[src/rtl/cla_pkg.sv]
// Shared types and helpers for the chunked carry-lookahead adder.
// Holds the controller state encoding and the chunk-counter width calculation.
`timescale 1ns/1ps
package cla_pkg;

  typedef enum logic [1:0] {
    IDLE = 2'd0,
    RUN  = 2'd1,
    DONE = 2'd2
  } state_t;

  // ceil(log2(n+1)), never less than 1, so the counter can also hold n itself
  function automatic int cnt_width(input int n);
    int w;
    w = 1;
    while ((1 << w) < (n + 1)) begin
      w = w + 1;
    end
    return w;
  endfunction

endpackage

[src/rtl/cla_block.sv]
// Purely combinational CHUNK-bit carry-lookahead adder slice.
// Every carry is a flat sum of generate/propagate products, with no ripple between bits.
`timescale 1ns/1ps
module cla_block #(
  parameter int CHUNK = 4
) (
  input  logic [CHUNK-1:0] x,
  input  logic [CHUNK-1:0] y,
  input  logic             c0,
  output logic [CHUNK-1:0] s,
  output logic             cout,
  output logic             c_msb
);

  logic [CHUNK-1:0] p;
  logic [CHUNK-1:0] g;
  logic [CHUNK:0]   c;

  // Carry into bit idx+1: any g[j] whose upper propagates all pass, or c0 through every p.
  function automatic logic carry_into(input logic [CHUNK-1:0] pv,
                                      input logic [CHUNK-1:0] gv,
                                      input logic             cv,
                                      input int               idx);
    logic acc;
    logic prod;
    acc = 1'b0;
    for (int j = 0; j <= idx; j++) begin
      prod = gv[j];
      for (int k = j + 1; k <= idx; k++) begin
        prod = prod & pv[k];
      end
      acc = acc | prod;
    end
    prod = cv;
    for (int k = 0; k <= idx; k++) begin
      prod = prod & pv[k];
    end
    return acc | prod;
  endfunction

  assign p    = x ^ y;
  assign g    = x & y;
  assign c[0] = c0;

  genvar gi;
  generate
    for (gi = 0; gi < CHUNK; gi++) begin : g_carry
      assign c[gi+1] = carry_into(p, g, c0, gi);
    end
  endgenerate

  assign s     = p ^ c[CHUNK-1:0];
  assign cout  = c[CHUNK];
  assign c_msb = c[CHUNK-1];

endmodule

[src/rtl/chunked_cla_adder.sv]
// Multi-cycle add/subtract unit: one CHUNK-wide lookahead block walks the operands
// a chunk per cycle, with a registered carry linking consecutive chunks.
`timescale 1ns/1ps
module chunked_cla_adder
  import cla_pkg::*;
#(
  parameter int WIDTH = 16,
  parameter int CHUNK = 4
) (
  input  logic             clk,
  input  logic             rst,
  input  logic             start,
  input  logic             sub,
  input  logic [WIDTH-1:0] a,
  input  logic [WIDTH-1:0] b,
  input  logic             cin,
  output logic             ready,
  output logic             done,
  output logic [WIDTH-1:0] sum,
  output logic             cout,
  output logic             ovf
);

  localparam int CHUNK_OK = (CHUNK < 1) ? 1 : CHUNK;
  localparam int NCHUNK   = WIDTH / CHUNK_OK;
  localparam int CW       = cnt_width(NCHUNK);

  generate
    if (CHUNK < 1 || CHUNK > WIDTH || (WIDTH % CHUNK_OK) != 0) begin : g_param_check
      $error("chunked_cla_adder: WIDTH (%0d) must be a positive multiple of CHUNK (%0d)",
             WIDTH, CHUNK);
    end
  endgenerate

  state_t           state_reg;
  logic [CW-1:0]    k_reg;
  logic             carry_reg;
  logic [WIDTH-1:0] a_reg;
  logic [WIDTH-1:0] bx_reg;
  logic [WIDTH-1:0] acc_reg;
  logic [WIDTH-1:0] acc_next;
  logic [WIDTH-1:0] sum_reg;
  logic             cout_reg;
  logic             ovf_reg;
  logic             done_reg;

  logic [CHUNK-1:0] a_chunk  [NCHUNK];
  logic [CHUNK-1:0] bx_chunk [NCHUNK];
  logic [CHUNK-1:0] blk_x;
  logic [CHUNK-1:0] blk_y;
  logic [CHUNK-1:0] blk_s;
  logic             blk_cout;
  logic             blk_c_msb;

  // Split operands into chunks and splice the block result into the active accumulator slice.
  genvar gi;
  generate
    for (gi = 0; gi < NCHUNK; gi++) begin : g_chunk
      assign a_chunk[gi]  = a_reg[gi*CHUNK +: CHUNK];
      assign bx_chunk[gi] = bx_reg[gi*CHUNK +: CHUNK];
      assign acc_next[gi*CHUNK +: CHUNK] =
        (k_reg == CW'(gi)) ? blk_s : acc_reg[gi*CHUNK +: CHUNK];
    end
  endgenerate

  always_comb begin
    blk_x = '0;
    blk_y = '0;
    for (int i = 0; i < NCHUNK; i++) begin
      if (k_reg == CW'(i)) begin
        blk_x = a_chunk[i];
        blk_y = bx_chunk[i];
      end
    end
  end

  cla_block #(
    .CHUNK (CHUNK)
  ) u_cla_block (
    .x     (blk_x),
    .y     (blk_y),
    .c0    (carry_reg),
    .s     (blk_s),
    .cout  (blk_cout),
    .c_msb (blk_c_msb)
  );

  always_ff @(posedge clk or posedge rst) begin
    if (rst) begin
      state_reg <= IDLE;
      k_reg     <= '0;
      carry_reg <= 1'b0;
      a_reg     <= '0;
      bx_reg    <= '0;
      acc_reg   <= '0;
      sum_reg   <= '0;
      cout_reg  <= 1'b0;
      ovf_reg   <= 1'b0;
      done_reg  <= 1'b0;
    end else begin
      case (state_reg)
        IDLE: begin
          done_reg <= 1'b0;
          if (start) begin
            a_reg     <= a;
            bx_reg    <= sub ? ~b : b;
            carry_reg <= sub ? 1'b1 : cin;
            k_reg     <= '0;
            state_reg <= RUN;
          end
        end
        RUN: begin
          acc_reg   <= acc_next;
          carry_reg <= blk_cout;
          k_reg     <= k_reg + CW'(1);
          // Results become visible only once the top chunk has been added.
          if (k_reg == CW'(NCHUNK - 1)) begin
            sum_reg   <= acc_next;
            cout_reg  <= blk_cout;
            ovf_reg   <= blk_c_msb ^ blk_cout;
            done_reg  <= 1'b1;
            state_reg <= DONE;
          end
        end
        DONE: begin
          done_reg  <= 1'b0;
          state_reg <= IDLE;
        end
        default: begin
          done_reg  <= 1'b0;
          state_reg <= IDLE;
        end
      endcase
    end
  end

  assign ready = (state_reg == IDLE);
  assign done  = done_reg;
  assign sum   = sum_reg;
  assign cout  = cout_reg;
  assign ovf   = ovf_reg;

endmodule

[config.mk]
export PLATFORM = asap7
export DESIGN_NAME = chunked_cla_adder
export DESIGN_NICKNAME = d
export VERILOG_FILES = /design/src/rtl/cla_pkg.sv /design/src/rtl/cla_block.sv /design/src/rtl/chunked_cla_adder.sv
export SDC_FILE = /design/constraint.sdc
export NUM_CORES = 1
export LEC_CHECK = 0
export BUFFER_PORTS_ARGS = -buffer_cell BUFx4_ASAP7_75t_R
export CORE_ASPECT_RATIO = 1.5
export CORE_MARGIN = 2.5
export CORE_UTILIZATION = 40
export CORNER = BC
export DETAILED_ROUTE_END_ITERATION = 8
export PLACE_DENSITY_LB_ADDON = 0.3
export SLEW_MARGIN = 20
export SYNTH_ARGS = -nofsm -noshare
export SYNTH_HDL_FRONTEND = slang
export SYNTH_SLANG_ARGS = --single-unit
[constraint.sdc]
# times in ps, capacitances in fF
create_clock -name clk -period 300 [get_ports clk]
set_input_delay 60 -clock clk [delete_from_list [all_inputs] [get_ports clk]]
set_output_delay 60 -clock clk [all_outputs]
set_load 5 [all_outputs]
==> summary.txt <==
Hold path
  – Hold Path Class: input port to register
  – Hold path depth: 2

Yosys
  – Ranking of synthesized cells by area: DFFASRHQNx1, OA21x2, NAND2x1
  – Syn Area/Cell: 0.153 um2
  – Register area share after synthesis: 47.8%
  – Yosys top cell by area: DFFASRHQNx1
  – Yosys warning count: 1
  – Flops & latches, synth: 69
  – Post-synth top area share: 47.8%
  – Cells after Synth: 358
  – Asr flop ratio synth: 100%
  – Yosys cell types: 38
  – Synth Flop Type: DFFASRHQNx1
  – Mapped Area: approximately 55 um2

Global route
  – GRT Total Usage: 4.88%
  – Most Crowded Layer GR: M3
  – Global-route track usage on M3: 10.3%
  – Vias in the first global route: 3,531
  – Grt M2 use: roughly 9%
  – First-pass GRT wire length: 1.77 mm
  – Grt M4 use: 2.76%
  – GRT overflow: 0
  – Pin count of the biggest net entering global routing: 39

Timing
  – Final Cycle Share: 97.1%
  – Max-slew violations: 0
  – Max-Slew Margin vs Limit: roughly three fifths
  – Final Hold Viols: 0
  – Slew @ Worst Pin: 130 ps
  – F_max: 3.43 GHz
  – Crit path time final: 291 ps
  – Fin Setup TNS: 0 ps
  – Final Setup Violations: 0
  – Skew final: 3.21 ps
  – RSZ-0062 raised after global routing: true

Drt
  – DR WL/cell: 1.78 um
  – Initial DRT Pass Iterations: 4
  – Via count: 3,543
  – Total wire length: 1.09 mm
  – # DRC: 0
  – Post-DRT Antenna Nets: 0
  – Vias/cell: 5.82
  – DRT iter0 DRCs: 120

Floorplan
  – Core region area: 133 um2
  – Rows: 52
  – Initial Utilization: 41.0%
  – Die width: 14.6 um
  – Die height: ~19 um
  – Die ar.: 281 um2
  – I/O Pins: 57

Power
  – Power Density: 36,000 nW/um2
  – VDD IR-drop max: 9230 uV
  – Leak: 35.5 nW

Setup path
  – CP Capture Type: register
  – Reg2Reg Depth: 11
  – Crit-path max FO: 6
  – Critical Path Source Type: register
  – Worst EP required: 332 ps
  – Worst EP arrival: 323 ps
  – WS Path Type: register to register

Placement
  – Placed Instances: 591
  – Placed cell area: about 67 um2
  – Routability Congestion: 0.571
  – Post-DP HPWL: 879 um
  – IO Port Bufs: 56

Cells and area
  – Fillcell total: ~720
  – P&R area growth vs syn: 26.0%
  – Final #Nets: 542
  – Share of cells above drive strength 1: about two fifths
  – Antenna cells: 0
  – Finished Cell Area: 69.0 um2
  – Non-Filler Instances: 609
  – Most frequent cells in the layout: DFFASRHQNx1, TIEHIx1, BUFx4, OA21x2, NAND2x1

Clocking
  – H-tree depth: 3
  – CTS tree: built
  – Hold-fix buffers at CTS: 0
  – CTS Buffer Depth: 2
  – Num CTS Buffers: 9
  – # resized after CTS: 0
  – Clock latency on the worst-skew pair: 47 ps
  – Root buf cell: BUFx4
  – Clk slew on worst S/H paths: approximately 17 ps
  – Clk sink count: 69

Run status
  – Status: finished, final reports clean

Flow run
  – Max_cap viols: 0
==> stage by stage <==
| stage | total power, mW | setup slack, ps | hold slack, ps | util (%) |
|---|---|---|---|---|
| after floorplan | 1.90 | 8.87 | 36.8 | - |
| after global placement | 2.22 | 11.2 | 38.0 | 50.3 |
| after detailed placement | 2.24 | 6.46 | 38.6 | 50.3 |
| after CTS | 2.47 | 2.73 | 30.1 | 51.5 |
| after global routing | 2.58 | -1.84 | 27.7 | 51.7 |
| final | 2.49 | 8.78 | 31.4 | 51.7 |
==> per-layer routing <==
layer	wire (um)	vias to the layer above
M3	566	140
M1	-	1404
M2	379	1965
M5	41	0
M4	101	34
M6	0	0
M7	0	-
==> worst max-delay path, stage by stage (launching register included) <==
cell and delay [ps]:
DFFASRHQNx1 49, BUFx3 22, AND2x2 24, NAND2x2 16
OAI22x1 11, AO221x1 28, FAx1 22, INVx1 14
FAx1 45, BUFx3 19, AND2x2 16, AOI21x1 8
==> layout make-up <==
| type | count | area [um2] | area share (%) |
|---|---|---|---|
| tie | 69 | 3.02 | 4.37 |
| tap | 104 | 3.03 | 4.40 |
| clock inverter | 1 | 0.0729 | 0.106 |
| sequential | 69 | 26.2 | 37.9 |
| inverter | 40 | 1.88 | 2.73 |
| multi-input combinational | 227 | 24.7 | 35.8 |
| clock buffer | 13 | 1.52 | 2.20 |
| timing repair buffer | 86 | 8.62 | 12.5 |
==> synthesized netlist by cell type (2+ instances only) <==
cell          n
NAND2x2       2
FAx1          3
OR4x1         2
OA211x2      10
NAND2x1      42
XOR2x2       15
BUFx3         4
INVx1        37
AOI211x1      3
AND3x1       11
OA22x2        2
NOR2x1        6
DFFASRHQNx1  69
OA21x2       47
AND5x1        3
AO21x1       18
OAI21x1       3
AND2x2       14
OAI22x1       5
BUFx2        13
AO221x1       4
BUFx6f        3
XNOR2x2       2
NAND3x1       2
OR2x2         5
AOI21x1      13
MAJx2         2
OR3x1         8
==> cell families (layout without fill, tap and decap cells) <==
| logic type | Yosys count | after routing | synth area share [%] |
|---|---|---|---|
| AO/OA/AOI/OAI | 109 | 109 | 22.4 |
| AND/OR/NAND/NOR | 96 | 96 | 16.1 |
| flip-flops | 69 | 69 | 47.8 |
| buffers and inverters | 61 | 140 | 7.06 |
| XOR/XNOR | 17 | 17 | 4.98 |
| adder cells (fa/ha/maj) | 5 | 5 | 1.60 |
| other | 1 | 69 | 0.0799 |
==> repair_timing <==
action / 4_1_cts / 5_1_grt
hold endpoints to repair: 0 / 0
setup buffers: 0 / 3
endpoints found under the setup margin: 0 / 4
==> report_power, final <==
| group | internal (mW) | switching (mW) |
|---|---|---|
| clock network | 0.122 | 0.115 |
| logic | 0.781 | 0.731 |
| registers | 0.612 | 0.125 |
==> worst paths after layout <==
| kind | endpoint | start | slack [ps] |
|---|---|---|---|
| setup reg to reg | acc_reg[7] | k_reg[1] | 9 |
| hold / removal | a_reg[8] | a[8] | 31 |
| max in group asynchronous | a_reg[4] | rst | 192 |
| setup / recovery | acc_reg[7] | k_reg[1] | 9 |
| hold reg to reg | sum[12] | sum[12] | 38 |
| min in group asynchronous | sum[7] | rst | 41 |
No activity file was read; power rests on OpenSTA's default activity.
